$ cat config.mk
export PLATFORM = ihp-sg13g2
export DESIGN_NAME = snoopy_bus_master
export DESIGN_NICKNAME = d
export VERILOG_FILES = /design/src/rtl/snoopy_bus_master.sv
export SDC_FILE = /design/constraint.sdc
export NUM_CORES = 1
export LEC_CHECK = 0
export BUFFER_PORTS_ARGS = -buffer_cell sg13g2_buf_4
export CORE_UTILIZATION = 52
export CTS_BUF_LIST = sg13g2_buf_8
export CTS_CLUSTER_SIZE = 5
export DETAILED_ROUTE_END_ITERATION = 7
export PLACE_DENSITY_LB_ADDON = 0.25
export REMOVE_ABC_BUFFERS = 1
export SYNTH_ARGS = -nofsm -noshare
export SYNTH_HDL_FRONTEND = slang
export SYNTH_SLANG_ARGS = --single-unit
$ cat constraint.sdc
create_clock -name clock -period 2.24 [get_ports clock]
set_input_delay 0.336 -clock clock [delete_from_list [all_inputs] [get_ports clock]]
set_output_delay 0.336 -clock clock [all_outputs]
set_load 0.02 [all_outputs]
$ cat src/rtl/snoopy_bus_master.sv
// Bus-side master of a snoopy cache: arbitrates for the shared bus,
// broadcasts the command/address and streams read blocks into the cache.
module snoopy_bus_master #(
    parameter int OFFSET_WIDTH = 2,
    parameter int INDEX_WIDTH  = 6,
    parameter int TAG_WIDTH    = 8,
    parameter int DATA_WIDTH   = 32
) (
    input  logic                                      clock,
    input  logic                                      reset,
    input  logic                                      reqValid,
    input  logic [1:0]                                reqCommand,
    input  logic [TAG_WIDTH+INDEX_WIDTH-1:0]          reqBlockAddress,
    output logic                                      done,
    output logic                                      arbiterRequest,
    input  logic                                      arbiterGrant,
    output logic [1:0]                                busCommand,
    output logic [TAG_WIDTH+INDEX_WIDTH+OFFSET_WIDTH-1:0] busAddress,
    output logic                                      busReadEnabled,
    input  logic                                      busFunctionComplete,
    input  logic [DATA_WIDTH-1:0]                     busDataIn,
    output logic                                      fillWrite,
    output logic [OFFSET_WIDTH-1:0]                   fillOffset,
    output logic [DATA_WIDTH-1:0]                     fillData
);

    localparam int BW = TAG_WIDTH + INDEX_WIDTH;

    localparam logic [1:0] CMD_NONE       = 2'd0;
    localparam logic [1:0] CMD_INVALIDATE = 2'd3;

    typedef enum logic [2:0] {
        IDLE,
        ARBITRATE,
        INVALIDATE,
        READ_WORD,
        WAIT_ACK,
        FINISH
    } state_t;

    state_t                  state;
    logic [1:0]              cmdLatch;
    logic [BW-1:0]           blockLatch;
    logic [OFFSET_WIDTH-1:0] offset;
    logic [OFFSET_WIDTH-1:0] nextOffset;
    logic                    owning;

    assign nextOffset = offset + OFFSET_WIDTH'(1);

    assign owning = (state == INVALIDATE) || (state == READ_WORD) ||
                    (state == WAIT_ACK)   || (state == FINISH);

    // Request FSM; every output is a register updated here
    always_ff @(posedge clock or posedge reset) begin
        if (reset) begin
            state          <= IDLE;
            cmdLatch       <= CMD_NONE;
            blockLatch     <= '0;
            offset         <= '0;
            done           <= 1'b0;
            arbiterRequest <= 1'b0;
            busCommand     <= CMD_NONE;
            busAddress     <= '0;
            busReadEnabled <= 1'b0;
            fillWrite      <= 1'b0;
            fillOffset     <= '0;
            fillData       <= '0;
        end else begin
            fillWrite <= 1'b0;
            done      <= 1'b0;
            case (state)
                IDLE: begin
                    if (reqValid && reqCommand != CMD_NONE) begin
                        cmdLatch       <= reqCommand;
                        blockLatch     <= reqBlockAddress;
                        arbiterRequest <= 1'b1;
                        state          <= ARBITRATE;
                    end
                end
                ARBITRATE: begin
                    if (arbiterGrant) begin
                        busCommand <= cmdLatch;
                        busAddress <= {blockLatch, {OFFSET_WIDTH{1'b0}}};
                        offset     <= '0;
                        if (cmdLatch == CMD_INVALIDATE) begin
                            state <= INVALIDATE;
                        end else begin
                            busReadEnabled <= 1'b1;
                            state          <= READ_WORD;
                        end
                    end
                end
                INVALIDATE: begin
                    // peers act on the invalidate during its single bus cycle
                    busCommand <= CMD_NONE;
                    state      <= FINISH;
                end
                READ_WORD: begin
                    if (busFunctionComplete) begin
                        fillData       <= busDataIn;
                        fillOffset     <= offset;
                        fillWrite      <= 1'b1;
                        busReadEnabled <= 1'b0;
                        offset         <= nextOffset;
                        busAddress     <= {blockLatch, nextOffset};
                        state          <= WAIT_ACK;
                    end
                end
                WAIT_ACK: begin
                    if (offset != '0) begin
                        busReadEnabled <= 1'b1;
                        state          <= READ_WORD;
                    end else begin
                        state <= FINISH;
                    end
                end
                FINISH: begin
                    busCommand     <= CMD_NONE;
                    arbiterRequest <= 1'b0;
                    done           <= 1'b1;
                    state          <= IDLE;
                end
                default: begin
                    state <= IDLE;
                end
            endcase
        end
    end

    // Losing the grant while driving the bus is unrecoverable
    a_grant_held : assert property (
        @(posedge clock) disable iff (reset) owning |-> arbiterGrant
    );

endmodule

# ---- Word-level counts from Yosys, hierarchy flattened
# Index checks and enable logic that the tools add are counted.
dict set report word_totals {
  reg_bits 77
  latch_bits 0
  ram_bits 0
  rom_bits 0
  inputBits 53
  out_inout_bits 56
  word_cells 64
  memories 0
}
dict set report classes {
  addsub 1
  mul 0
  n_div 0
  magnitude_cmp 0
  n_eq_ne 11
  shift 0
  n_mux 24
  n_bitwise 0
  reduce_logical 16
}
# cell count
set op_table {}
lappend op_table {{$mux W16} 2}
lappend op_table {{$pmux W16 S2} 1}
lappend op_table {{$pmux W3 S5} 1}
lappend op_table {{$mux W3} 4}
lappend op_table {{$reduce_bool A2 Y1} 5}
lappend op_table {{$mux W1} 9}
lappend op_table {{$ne A2 B2 Y1 const B} 4}
lappend op_table {{$pmux W2 S2} 2}
lappend op_table {{$reduce_and A2 Y1} 4}
lappend op_table {{$eq A3 B2 Y1 const B} 2}
lappend op_table {{$eq A3 B3 Y1 const B} 2}
lappend op_table {{$mux W2} 3}
lappend op_table {{$reduce_and A3 Y1} 2}
lappend op_table {{$reduce_and A5 Y1} 1}
lappend op_table {{$eq A3 B1 Y1 const B} 1}
lappend op_table {{$logic_not A3 Y1} 1}
lappend op_table {{$pmux W1 S3} 1}
lappend op_table {{$reduce_bool A3 Y1} 1}
lappend op_table {{$add A2 B1 Y2 const B} 1}
lappend op_table {{$eq A2 B2 Y1 const B} 1}
lappend op_table {{$ne A2 B1 Y1 const B} 1}
lappend op_table {{$pmux W1 S2} 1}
lappend op_table {{$reduce_or A2 Y1} 1}
lappend op_table {{$logic_and A1 B1 Y1} 1}

# ---- Logic depth before layout (Yosys ltp)
# Gate-level depths: netlist of run 1.
dict set report depth {
  word_depth 4
  mapped_depth 7
  depth_no_buf 4
}

# ---- Worst setup path after synthesis of run 1
# OpenSTA, ideal clock, no wires.
dict set report synth_path {
  kind {flip-flop to flip-flop}
  from {reg state[0]}
  to {reg fillOffset[1]}
  setup_ps 123
  t_arrival_ps 875
  setup_slack_ps 1242
  stages_incl_launch_ff 8
  path_buffers 3
  period_less_slack_ps 998
  path_cell_list {dfrbpq_1 -> buf_16 -> inv_8 -> nor2_2 -> and3_1 -> buf_8 -> buf_16 -> mux2_1}
}
dict set report synth_via {
  elab_chain_len 2
}
# item line
set synth_lines {}
lappend synth_lines {{start, declared} 41} ;# state_t state;
lappend synth_lines {{start signal, assigned} 56} ;# state <= IDLE;
lappend synth_lines {{start signal, assigned} 77} ;# state <= ARBITRATE;
lappend synth_lines {{start signal, assigned} 86} ;# state <= INVALIDATE;
lappend synth_lines {{$eq A3 B2 Y1} 71} ;# case (state)
lappend synth_lines {{$reduce_and A2 Y1 (no source line)} -}
lappend synth_lines {{end signal, assigned} 101} ;# fillOffset <= offset;
lappend synth_lines {{end, declared} 23} ;# output logic [OFFSET_WIDTH-1:0] fillOffset,
# Every way passes these cells.
# A chain may end at the register's enable or synchronous reset.

# ---- Worst setup path in the final report of run 1
dict set report layout_path {
  from {reg state[0]}
  to {reg fillData[22]}
}
dict set report layout_via {
  elab_chain_len 2
}
# item line
set layout_lines {}
lappend layout_lines {{$eq A3 B2 Y1} 71}
lappend layout_lines {{$reduce_and A2 Y1 (no source line)} -}
lappend layout_lines {{end signal, assigned} 100} ;# fillData <= busDataIn;
lappend layout_lines {{end, declared} 24} ;# output logic [DATA_WIDTH-1:0] fillData
# Every way passes these cells.

==> reports/metrics.cfg, run 1 <==
[run_status]
outcome = finished, violations left
violations = fanout limit

[worst_setup_path]
crit_path_end_kind = flip-flop
cp_cell_sequence = inv_8 -> nor2_2 -> and3_1 -> buf_2 -> buf_1 -> mux2_2
crit_buf_inv = 3
cp.required_ns = 2.34
critPathTopFamily = buffers and inverters
crit_arrival_ns = 1.48
max_stage_delay_ns = 0.26
worst-path-max-fanout = 8
critPathKind = reg2reg
crit_path_start_kind = flip-flop
cpMaxStageDelayCell = and3_1

[clock_network]
hold_buffers = 0
cts_tree = built
clockRootBuffer = buf_8
post_cts_resized = 0
h-tree-depth = 4
clock_path_buffers = 2
cts_made_buffers = 17
path_clk_slew_ns = 0.03
insertion_delay_ns = 0.22
postCtsSetupBuffers = 0
cts.sinks = 75

[place]
gp_congestion = 0.5160
portBuffers = 108
hpwl_um = 8383
dpl-instance-area_um2 = 7091
place_ws_ns = 0.8648

[layout]
drive_gt1_share_pct = 40.29
insertedDiodeCount = 0
final_util_pct = 70.73
area_growth_pct = 32.14
fin_area_um2 = 7519
final_nets = 395
nFillCells = 445
layout_commonest_cell = buf_4
final_cell_mix = buf_4, dfrbpq_1, mux2_1

[job]
maxCapViolCount = 0

[route]
ant_nets = 0
drt_wl_total_um = 10460
via_count = 1940
drtIter0Drc = 125
viasPerCell = 5.623
wl_per_cell_um = 30.30
first_pass_iters = 4
drc = 0

[yosys]
ys_top_cells_by_area = dfrbpq_1, mux2_1, buf_16, mux2_2, o21ai_1
ys_seq_area_share_pct = 64.57
synth_cells = 202
post-synth-top-area-fraction_pct = 64.57
yosysUniqueCellTypes = 28
ys.flop_type = dfrbpq_1
syn_area_um2 = 5690
yosysTopAreaCell = dfrbpq_1
synth.avg_cell_area_um2 = 28.17
yosysWarningCount = 1
yosys_register_bits = 75

[global_route]
grt_overflow = 0
grtUsageTotal_pct = 7.731
grt_max_degree = 17
grt_pass1_vias = 2201
grt_first_pass_wirelength_um = 16140
antenna_found_initial = 0

[floorplanning]
die_h_um = 139.6
tapCellCount = 0
initial_core_util_pct = 53.52
die_w_um = 139.6
coreArea_um2 = 10630
dieArea_um2 = 19490
rows = 27
io_pins = 109

[sta]
finalCriticalPeriod_ns = 1.380
max_freq_mhz = 724.8
fanout_violations = 1
clock_skew_ns = 0.003304
finalHoldViolCount = 0
setup_slack_ns = 0.8603
finalCritPeriodShare_pct = 61.59
report.final.slew_viol_count = 0
setup_tns_ns = 0
finalSetupViolations = 0
rsz0062_at_grt = no
relSlewSlack_pct = 90.24
worstMarginPinSlew_ns = 0.2448

[power]
p_per_area_nw_per_um2 = 742.0
p_leak_nw = 267.0
ir_drop_uv = 11830

[min_path]
worstHoldPathType = in2reg

## where the power goes
| group | switching (mW) | internal (mW) |
|---|---|---|
| logic | 0.721 | 0.982 |
| registers | 0.260 | 2.72 |
| clock network | 0.337 | 0.558 |
| total | 1.32 | 4.26 |
## synthesized netlist by cell type, types with 3 or more instances
| library cell | number |
|---|---|
| nand4_1 | 3 |
| dfrbpq_1 | 75 |
| o21ai_1 | 11 |
| nor2_1 | 3 |
| buf_8 | 4 |
| nand2_1 | 5 |
| a21oi_1 | 3 |
| mux2_2 | 7 |
| buf_16 | 5 |
| nand2b_1 | 3 |
| inv_1 | 8 |
| mux2_1 | 59 |
## kinds of logic (layout without fill, tap and decap cells)
| kind of cell | after synthesis | after routing | synth area share, % |
|---|---|---|---|
| compound gates | 17 | 17 | 2.901 |
| buf+inv | 19 | 162 | 6.983 |
| flops | 75 | 75 | 64.57 |
| mux | 66 | 66 | 21.27 |
| simple gates | 25 | 25 | 4.273 |
## layer usage
layer | vias up | wire length (µm) | GRT usage (%)
Metal5 | - | 4 | 0
Metal2 | 857 | 5432 | 19.09
Metal3 | 18 | 4945 | 12.51
Metal4 | 2 | 73 | 0.1198
Metal1 | 1063 | - | -
## worst paths after layout
kind | startpoint | end | slack (ns) | depth (start not counted)
max | state[0]$_DFFE_PP0P_ | fillData[22]$_DFFE_PP0P_ | 0.86 | 6
min | busDataIn[26] | fillData[26]$_DFFE_PP0P_ | 0.30 | 2
max reg2reg | state[0]$_DFFE_PP0P_ | fillData[22]$_DFFE_PP0P_ | 0.86 | 6
min reg2reg | busCommand[1]$_DFFE_PP0P_ | busCommand[1]$_DFFE_PP0P_ | 0.31 | 2
max in group asynchronous | reset | busAddress[9]$_DFFE_PP0P_ | 1.27 | 4
min in group asynchronous | reset | fillData[25]$_DFFE_PP0P_ | 0.44 | 2
## registers in the layout, indices dropped and copies added (netlist names)
name and flops:
busAddress 16, fillData 32, state 3, fillOffset 2
busCommand 2, fillWrite 1, busReadEnabled 1, done 1
blockLatch 14, cmdLatch 2, arbiterRequest 1
## cell type report
class	instances	area (µm²)	share of cell area (%)
clock buffers	17	401.0	5.333
inverters	9	61.69	0.8205
flip-flops and latches	75	3674	48.87
clock inverters	5	27.22	0.3620
multi-input cells	108	1618	21.53
repair buffers	131	1736	23.09
## through the flow
stage,hold WS (ns),std cells,total power [mW]
6_report,0.3032,345,5.579
5_1_grt,0.2803,345,5.828
4_1_cts,0.2928,345,5.629
3_5_place_dp,0.3022,323,4.715
3_3_place_gp,0.2938,323,4.668
2_1_floorplan,0.2895,192,3.872
(Power assumes the default switching activity.)
==> run 2: changes to the inputs <==
--- a/config.mk
+++ b/config.mk
@@ -5,8 +5,9 @@
 export SDC_FILE = /design/constraint.sdc
 export NUM_CORES = 1
 export LEC_CHECK = 0
+export ABC_AREA = 1
 export BUFFER_PORTS_ARGS = -buffer_cell sg13g2_buf_4
-export CORE_UTILIZATION = 52
+export CORE_UTILIZATION = 47
 export CTS_BUF_LIST = sg13g2_buf_8
 export CTS_CLUSTER_SIZE = 5
 export DETAILED_ROUTE_END_ITERATION = 7
==> constraint.sdc (replaced) <==
create_clock -name clock -period 1.15 [get_ports clock]
set_input_delay 0.1725 -clock clock [delete_from_list [all_inputs] [get_ports clock]]
set_output_delay 0.1725 -clock clock [all_outputs]
set_load 0.02 [all_outputs]
==> run 2 against run 1 <==
  * Register-to-register slack got worse by 0.79 ns
  * The flow still finishes with violations (fanout limit)
  * Non-clock buffer count increased by 17
  * Clock power grew 96%
  * Highest routed layer is now Metal4
  * Largest power group unchanged
==> reports/metrics.cfg, run 2 <==
[run_status]
outcome = finished, violations left
violations = fanout limit

[power]
ir_drop_uv = 15820  ; +34%
cell_internal_pwr_mw = 8.132  ; +91%
p_switching_mw = 2.732  ; +110%
finalPower_mw = 10.86  ; +95%
pwr-share-comb_pct = 31.9  ; +1.4 points
pwr-share-seq_pct = 52.0  ; -1.4 points
p_clk_share_pct = 16.1  ; about the same
switching_share_pct = 25.15  ; +1.5 points
p_per_area_nw_per_um2 = 1391  ; +87%
p_leak_nw = 297.1  ; +11%

[sta]
worstMarginPinSlew_ns = 0.2344  ; -0.01040 ns
finalCriticalPeriod_ns = 1.075  ; -0.3049 ns
finalHoldViolCount = 0  ; unchanged
relSlewSlack_pct = 90.65  ; +0.41 points
max_freq_mhz = 930.5  ; +28%
fanout_violations = 1  ; unchanged
finalCritPeriodShare_pct = 93.45  ; +32 points
finalSetupViolations = 0  ; unchanged
clock_skew_ns = 0.006269  ; +0.002965 ns
report.final.slew_viol_count = 0  ; unchanged

[yosys]
post-synth-top-area-fraction_pct = 65.77  ; +1.2 points
ys_top_cells_by_area = dfrbpq_1, mux2_1, nand2_1, o21ai_1, a21oi_1
yosys-top-cells-count = dfrbpq_1, nand2_1, mux2_1
synth.avg_cell_area_um2 = 21.24  ; -25%
syn_area_um2 = 5587  ; -1.8%
yosys_register_bits = 75  ; unchanged
synth_cells = 263  ; +30%
yosysTopAreaCell = dfrbpq_1
ys_seq_area_share_pct = 65.77  ; +1.2 points
ys.flop_type = dfrbpq_1
yosysUniqueCellTypes = 19  ; -32%
yosysMostFrequentCell = dfrbpq_1
yosysWarningCount = 1  ; unchanged

[layout]
fin_area_um2 = 7811  ; +3.9%
nFillCells = 544  ; +22%
final_util_pct = 68.03  ; -2.7 points
final_nets = 472  ; +19%
fin_cells = 422  ; +22%
final_cell_mix = buf_4, dfrbpq_1, nand2_1
layout_commonest_cell = buf_4
reg_top3 = fillData: 32 flops, busAddress: 16 flops, blockLatch: 14 flops
area_growth_pct = 39.82
top_register = fillData
drive_gt1_share_pct = 36.49  ; -3.8 points
largest_reg_flops = 32  ; unchanged
insertedDiodeCount = 0  ; unchanged

[global_route]
antenna_found_initial = 0  ; unchanged
grt_first_pass_wirelength_um = 16730  ; +3.7%
grt_max_degree = 17  ; unchanged
grtUsageTotal_pct = 7.275  ; -0.46 points
grt_pass1_vias = 2455  ; +12%
grt_overflow = 0  ; unchanged

[worst_setup_path]
critPathKind = reg2reg
crit_path_start_kind = flip-flop
r2r_slack_ns = 0.08  ; -0.79 ns
worst-path-max-fanout = 8  ; unchanged
crit_arrival_ns = 1.18  ; -0.30 ns
crit_start = state[1]$_DFFE_PP0P_
cp.required_ns = 1.25  ; -1.09 ns
crit_path_end_kind = flip-flop
worst_r2r_startpoint = state[1]$_DFFE_PP0P_

[clock_network]
insertion_delay_ns = 0.22  ; about the same
clockRootBuffer = buf_8
cts_tree = built
cts_made_buffers = 17  ; unchanged
cts.sinks = 75  ; unchanged
clock_path_buffers = 2  ; unchanged
h-tree-depth = 4  ; unchanged
path_clk_slew_ns = 0.03  ; about the same

[route]
via_count = 2289  ; +18%
drc = 0  ; unchanged
wl_metal4_um = 120  ; +64%
ant_nets = 0  ; unchanged
drt_wl_total_um = 10730  ; +2.7%
metal2_length_um = 5471  ; +0.72%
drtIter0Drc = 82  ; -34%
first_pass_iters = 4  ; unchanged
routed-wl-metal3_um = 5141  ; +4.0%
viasPerCell = 5.424  ; -3.5%
wl_per_cell_um = 25.44  ; -16%

[place]
dpl.cell_count = 392  ; +21%
portBuffers = 108  ; unchanged
gp_congestion = 0.5444  ; +5.5%
dpl-instance-area_um2 = 7225  ; +1.9%
hpwl_um = 8604  ; +2.6%

[floorplanning]
tapCellCount = 0  ; unchanged
die_w_um = 144.0  ; +3.2%
rows = 28  ; +3.7%
initial_core_util_pct = 48.66  ; -4.9 points
die_h_um = 144.0  ; +3.2%
coreArea_um2 = 11480  ; +8.0%
io_pins = 109  ; unchanged
dieArea_um2 = 20740  ; +6.4%

[min_path]
worstHoldPathType = in2reg
hp-start = reqBlockAddress[12]

[job]
maxCapViolCount = 0  ; unchanged

run 2: layout make-up:
class,count,area (µm²),share of cell area [%]
repair buffers,148,1994,25.53
clock buffers,17,401.0,5.134
clock inverters,5,27.22,0.3484
inverters,28,156.0,1.998
flip-flops and latches,75,3678,47.08
multi-input cells,149,1555,19.91
run 2: worst max-delay path, cell delays in order (launching register included):
cell	delay, ns
dfrbpq_1	0.24
nand3_1	0.20
nor2_2	0.17
buf_4	0.17
mux2_1	0.17
run 2: logic make-up after synthesis:
kind of cell           synth area share, %
multiplexers                         10.39
AO/OA/AOI/OAI                        7.145
AND/OR/NAND/NOR                      10.23
flip-flops                           65.77
buffers and inverters                6.463
run 2: final timing paths:
kind | end | cells after the start
max in group asynchronous | fillData[27]$_DFFE_PP0P_ | 5
worst max-delay path | fillData[17]$_DFFE_PP0P_ | 4
worst min-delay path | blockLatch[12]$_DFFE_PP0P_ | 3
worst min register to register | busAddress[11]$_DFFE_PP0P_ | 2
worst max register to register | fillData[17]$_DFFE_PP0P_ | 4
min in group asynchronous | fillData[19]$_DFFE_PP0P_ | 3
run 2: metrics by stage:
step	hold WS (ns)	setup WS [ns]	setup TNS (ns)
5_1_grt	0.1097	-0.04358	-0.6474
4_1_cts	0.1134	-0.002761	-0.002761
3_3_place_gp	0.2807	0.05492	0
3_5_place_dp	0.2865	-0.03762	-0.05596
6_report	0.1255	0.07528	0
2_1_floorplan	0.2712	-0.5349	-48.32
run 2: timing repair:
item | CTS | global route
setup buffers | 1 | 7
hold buffers | 0 | 0
gates resized for setup | 5 | 15
endpoints found under the setup margin | 19 | 49
pin swaps | 0 | 5
run 2: layer usage:
| metal | vias to the layer above | GRT usage (%) | share of wire [%] |
|---|---|---|---|
| Metal3 | 26 | 12.21 | 48 |
| Metal5 | - | 0 | 0 |
| Metal2 | 1024 | 17.51 | 51 |
| Metal1 | 1239 | - | - |
| Metal4 | 0 | 0 | 1.1 |
run 2: power groups by stage:
stage	clock (mW)	combinational, mW	sequential, mW
global placement	0	3.18	5.65
global route	1.91	3.77	5.76
CTS	1.79	3.32	5.66
floorplan	0	1.14	6.09
detailed placement	0	3.28	5.69
finish	1.75	3.46	5.65
==> run 3: changes to the inputs <==
--- a/config.mk
+++ b/config.mk
@@ -5,7 +5,7 @@
 export SDC_FILE = /design/constraint.sdc
 export NUM_CORES = 1
 export LEC_CHECK = 0
-export ABC_AREA = 1
+export ABC_AREA = 0
 export BUFFER_PORTS_ARGS = -buffer_cell sg13g2_buf_4
 export CORE_UTILIZATION = 47
 export CTS_BUF_LIST = sg13g2_buf_8
@@ -13,6 +13,7 @@
 export DETAILED_ROUTE_END_ITERATION = 7
 export PLACE_DENSITY_LB_ADDON = 0.25
 export REMOVE_ABC_BUFFERS = 1
+export SETUP_SLACK_MARGIN = 0.15
 export SYNTH_ARGS = -nofsm -noshare
 export SYNTH_HDL_FRONTEND = slang
 export SYNTH_SLANG_ARGS = --single-unit
==> run 3 against run 2 <==
  * The flow still finishes with violations (fanout limit)
  * Register-to-register slack gained 0.10 ns
  * Total power grew 1.5%
  * Sequential share of layout area rose by 0.39 points
  * Non-clock buffer count shrank 5
  * Clock skew decreased by 0.0027 ns
  * Sequential power grew 3%
  * Flip-flop and latch count is the same
  * Maximum frequency is 11% higher
  * Critical path depth increased by 2
  * Global-route usage is 0.17 points lower
==> reports/metrics.cfg, run 3 (synthesized netlist as in run 1, its figures left out) <==
[run_status]
outcome = finished, violations left
violations = fanout limit

[min_path]
hp-start = reqBlockAddress[8]
worstHoldPathType = in2reg
whs_path_depth = 2  ; -1
hold_path_end = blockLatch[8]$_DFFE_PP0P_

[power]
p_per_area_nw_per_um2 = 1423  ; +2.3%
p_leak_nw = 314.9  ; +6.0%
ir_drop_uv = 13990  ; -12%
finalPower_mw = 11.03  ; +1.5%

[route]
ant_nets = 0  ; unchanged
drtIter0Drc = 90  ; +9.8%
wl_per_cell_um = 29.65  ; +17%
drt_wl_total_um = 10590  ; -1.4%
drc = 0  ; unchanged
first_pass_iters = 4  ; unchanged
viasPerCell = 5.625  ; +3.7%
via_count = 2008  ; -12%

[global_route]
antenna_found_initial = 0  ; unchanged
grt_pass1_vias = 2223  ; -9.5%
grt_overflow = 0  ; unchanged
grt_first_pass_wirelength_um = 16340  ; -2.3%
grtUsageTotal_pct = 7.102  ; -0.17 points
grt_max_degree = 17  ; unchanged

[floorplanning]
die_w_um = 145.0  ; +0.70%
initial_core_util_pct = 49.12  ; +0.47 points
tapCellCount = 0  ; unchanged
rows = 28  ; unchanged
die_h_um = 145.0  ; +0.70%
dieArea_um2 = 21030  ; +1.4%
io_pins = 109  ; unchanged
coreArea_um2 = 11580  ; +0.88%

[worst_setup_path]
r2r_slack_ns = 0.18  ; +0.10 ns
crit_path_end_kind = flip-flop
critPathKind = reg2reg
reg2regPathDepth = 6  ; +2
crit_arrival_ns = 1.07  ; -0.11 ns
rr_endpoint = fillData[18]$_DFFE_PP0P_
worst-path-max-fanout = 8  ; unchanged
worst_r2r_startpoint = state[0]$_DFFE_PP0P_
cp.required_ns = 1.25  ; about the same
crit_path_start_kind = flip-flop

[sta]
worstMarginPinSlew_ns = 0.2269  ; -0.007573 ns
relSlewSlack_pct = 90.95  ; +0.30 points
report.final.slew_viol_count = 0  ; unchanged
setup_slack_ns = 0.1793  ; +0.1040 ns
clock_skew_ns = 0.003583  ; -0.002686 ns
fanout_violations = 1  ; unchanged
finalSetupViolations = 0  ; unchanged
finalCriticalPeriod_ns = 0.9707  ; -0.1040 ns
rsz0062_at_grt = yes
max_freq_mhz = 1030  ; +11%
finalCritPeriodShare_pct = 84.41  ; -9.0 points
finalHoldViolCount = 0  ; unchanged

[clock_network]
h-tree-depth = 4  ; unchanged
hold_buffers = 0  ; unchanged
cts_made_buffers = 17  ; unchanged
clock_path_buffers = 2  ; unchanged
clockRootBuffer = buf_8
path_clk_slew_ns = 0.03  ; about the same
cts_tree = built
cts.sinks = 75  ; unchanged
insertion_delay_ns = 0.22  ; about the same

[place]
gp_congestion = 0.5688  ; +4.5%
hpwl_um = 8574  ; -0.35%
place_ws_ns = 0.08894  ; +0.1266 ns
portBuffers = 108  ; unchanged

[layout]
final_cell_mix = buf_4, dfrbpq_1, mux2_1
area_growth_pct = 36.16
top_register = fillData
largest_reg_flops = 32  ; unchanged
reg_top3 = fillData: 32 flops, busAddress: 16 flops, blockLatch: 14 flops
layout_commonest_cell = buf_4
final_nets = 407  ; -14%
drive_gt1_share_pct = 44.54  ; +8.0 points
insertedDiodeCount = 0  ; unchanged

[job]
maxCapViolCount = 0  ; unchanged

[run 3: cell types whose count changed in the layout (fill, tap and decap cells not counted), moves of 2 or more]
cell,delta
mux2_1,+27
inv_1,-18
a21oi_1,-17
buf_4,-2
nand3_1,-4
o21ai_1,-13
nor2_1,-17
nor2_2,-2
nand2_1,-31
inv_2,-2
mux2_2,+7
buf_1,-3
[run 3: critical path, stage by stage, from the launching register on]
cell	delay, ns
dfrbpq_2	0.22
inv_8	0.03
nor2_2	0.06
and3_1	0.15
buf_8	0.10
buf_4	0.11
mux2_2	0.18
[run 3: through the flow]
stage,instances,setup TNS (ns),hold WS [ns],cell area [µm²],util (%)
3_5_place_dp,334,0,0.2972,7234,62.45
5_1_grt,357,0,0.1195,7747,66.89
2_1_floorplan,192,-51.91,0.2806,5354,-
6_report,357,0,0.1411,7747,66.89
4_1_cts,357,0,0.1265,7697,66.45
3_3_place_gp,334,0,0.2918,7234,62.45
[run 3: what timing repair did]
action,4_1_cts,5_1_grt
hold endpoints to repair,0,0
setup buffers,1,0
gates cloned,0,0
gates resized for setup,7,11
pin swaps,0,1
setup endpoints to repair,56,58
[run 3: layout make-up]
type	instances	area, µm²
Inverter	9	61.69
Clock inverter	5	27.22
Multi-Input combinational cell	108	1622
Clock buffer	17	401.0
Timing Repair Buffer	143	1958
Fill cell	516	3836
Sequential cell	75	3678
[run 3: worst max-delay path by stage]
stage	startpoint	endpoint	slack, ns	depth (start not counted)
floorplan	reset	arbiterRequest$_DFFE_PP0P_	-0.53	1
global placement	state[0]$_DFFE_PP0P_	fillData[21]$_DFFE_PP0P_	0.11	6
detailed placement	state[0]$_DFFE_PP0P_	fillData[21]$_DFFE_PP0P_	0.09	6
CTS	state[1]$_DFFE_PP0P_	busAddress[14]$_DFFE_PP0P_	0.15	4
global route	state[0]$_DFFE_PP0P_	busReadEnabled$_DFFE_PP0P_	0.12	5
finish	state[0]$_DFFE_PP0P_	fillData[18]$_DFFE_PP0P_	0.18	6
[run 3: metal layers]
metal	vias up	wire length [µm]	track usage, %
Metal2	901	5257	16.74
Metal1	1081	-	-
Metal4	0	176	0
Metal3	26	5151	12.19
Metal5	-	0	0
[run 3: power breakdown]
group / internal [mW] / switching, mW
combinational: 2.03 / 1.42
sequential: 5.31 / 0.510
clock: 1.09 / 0.667
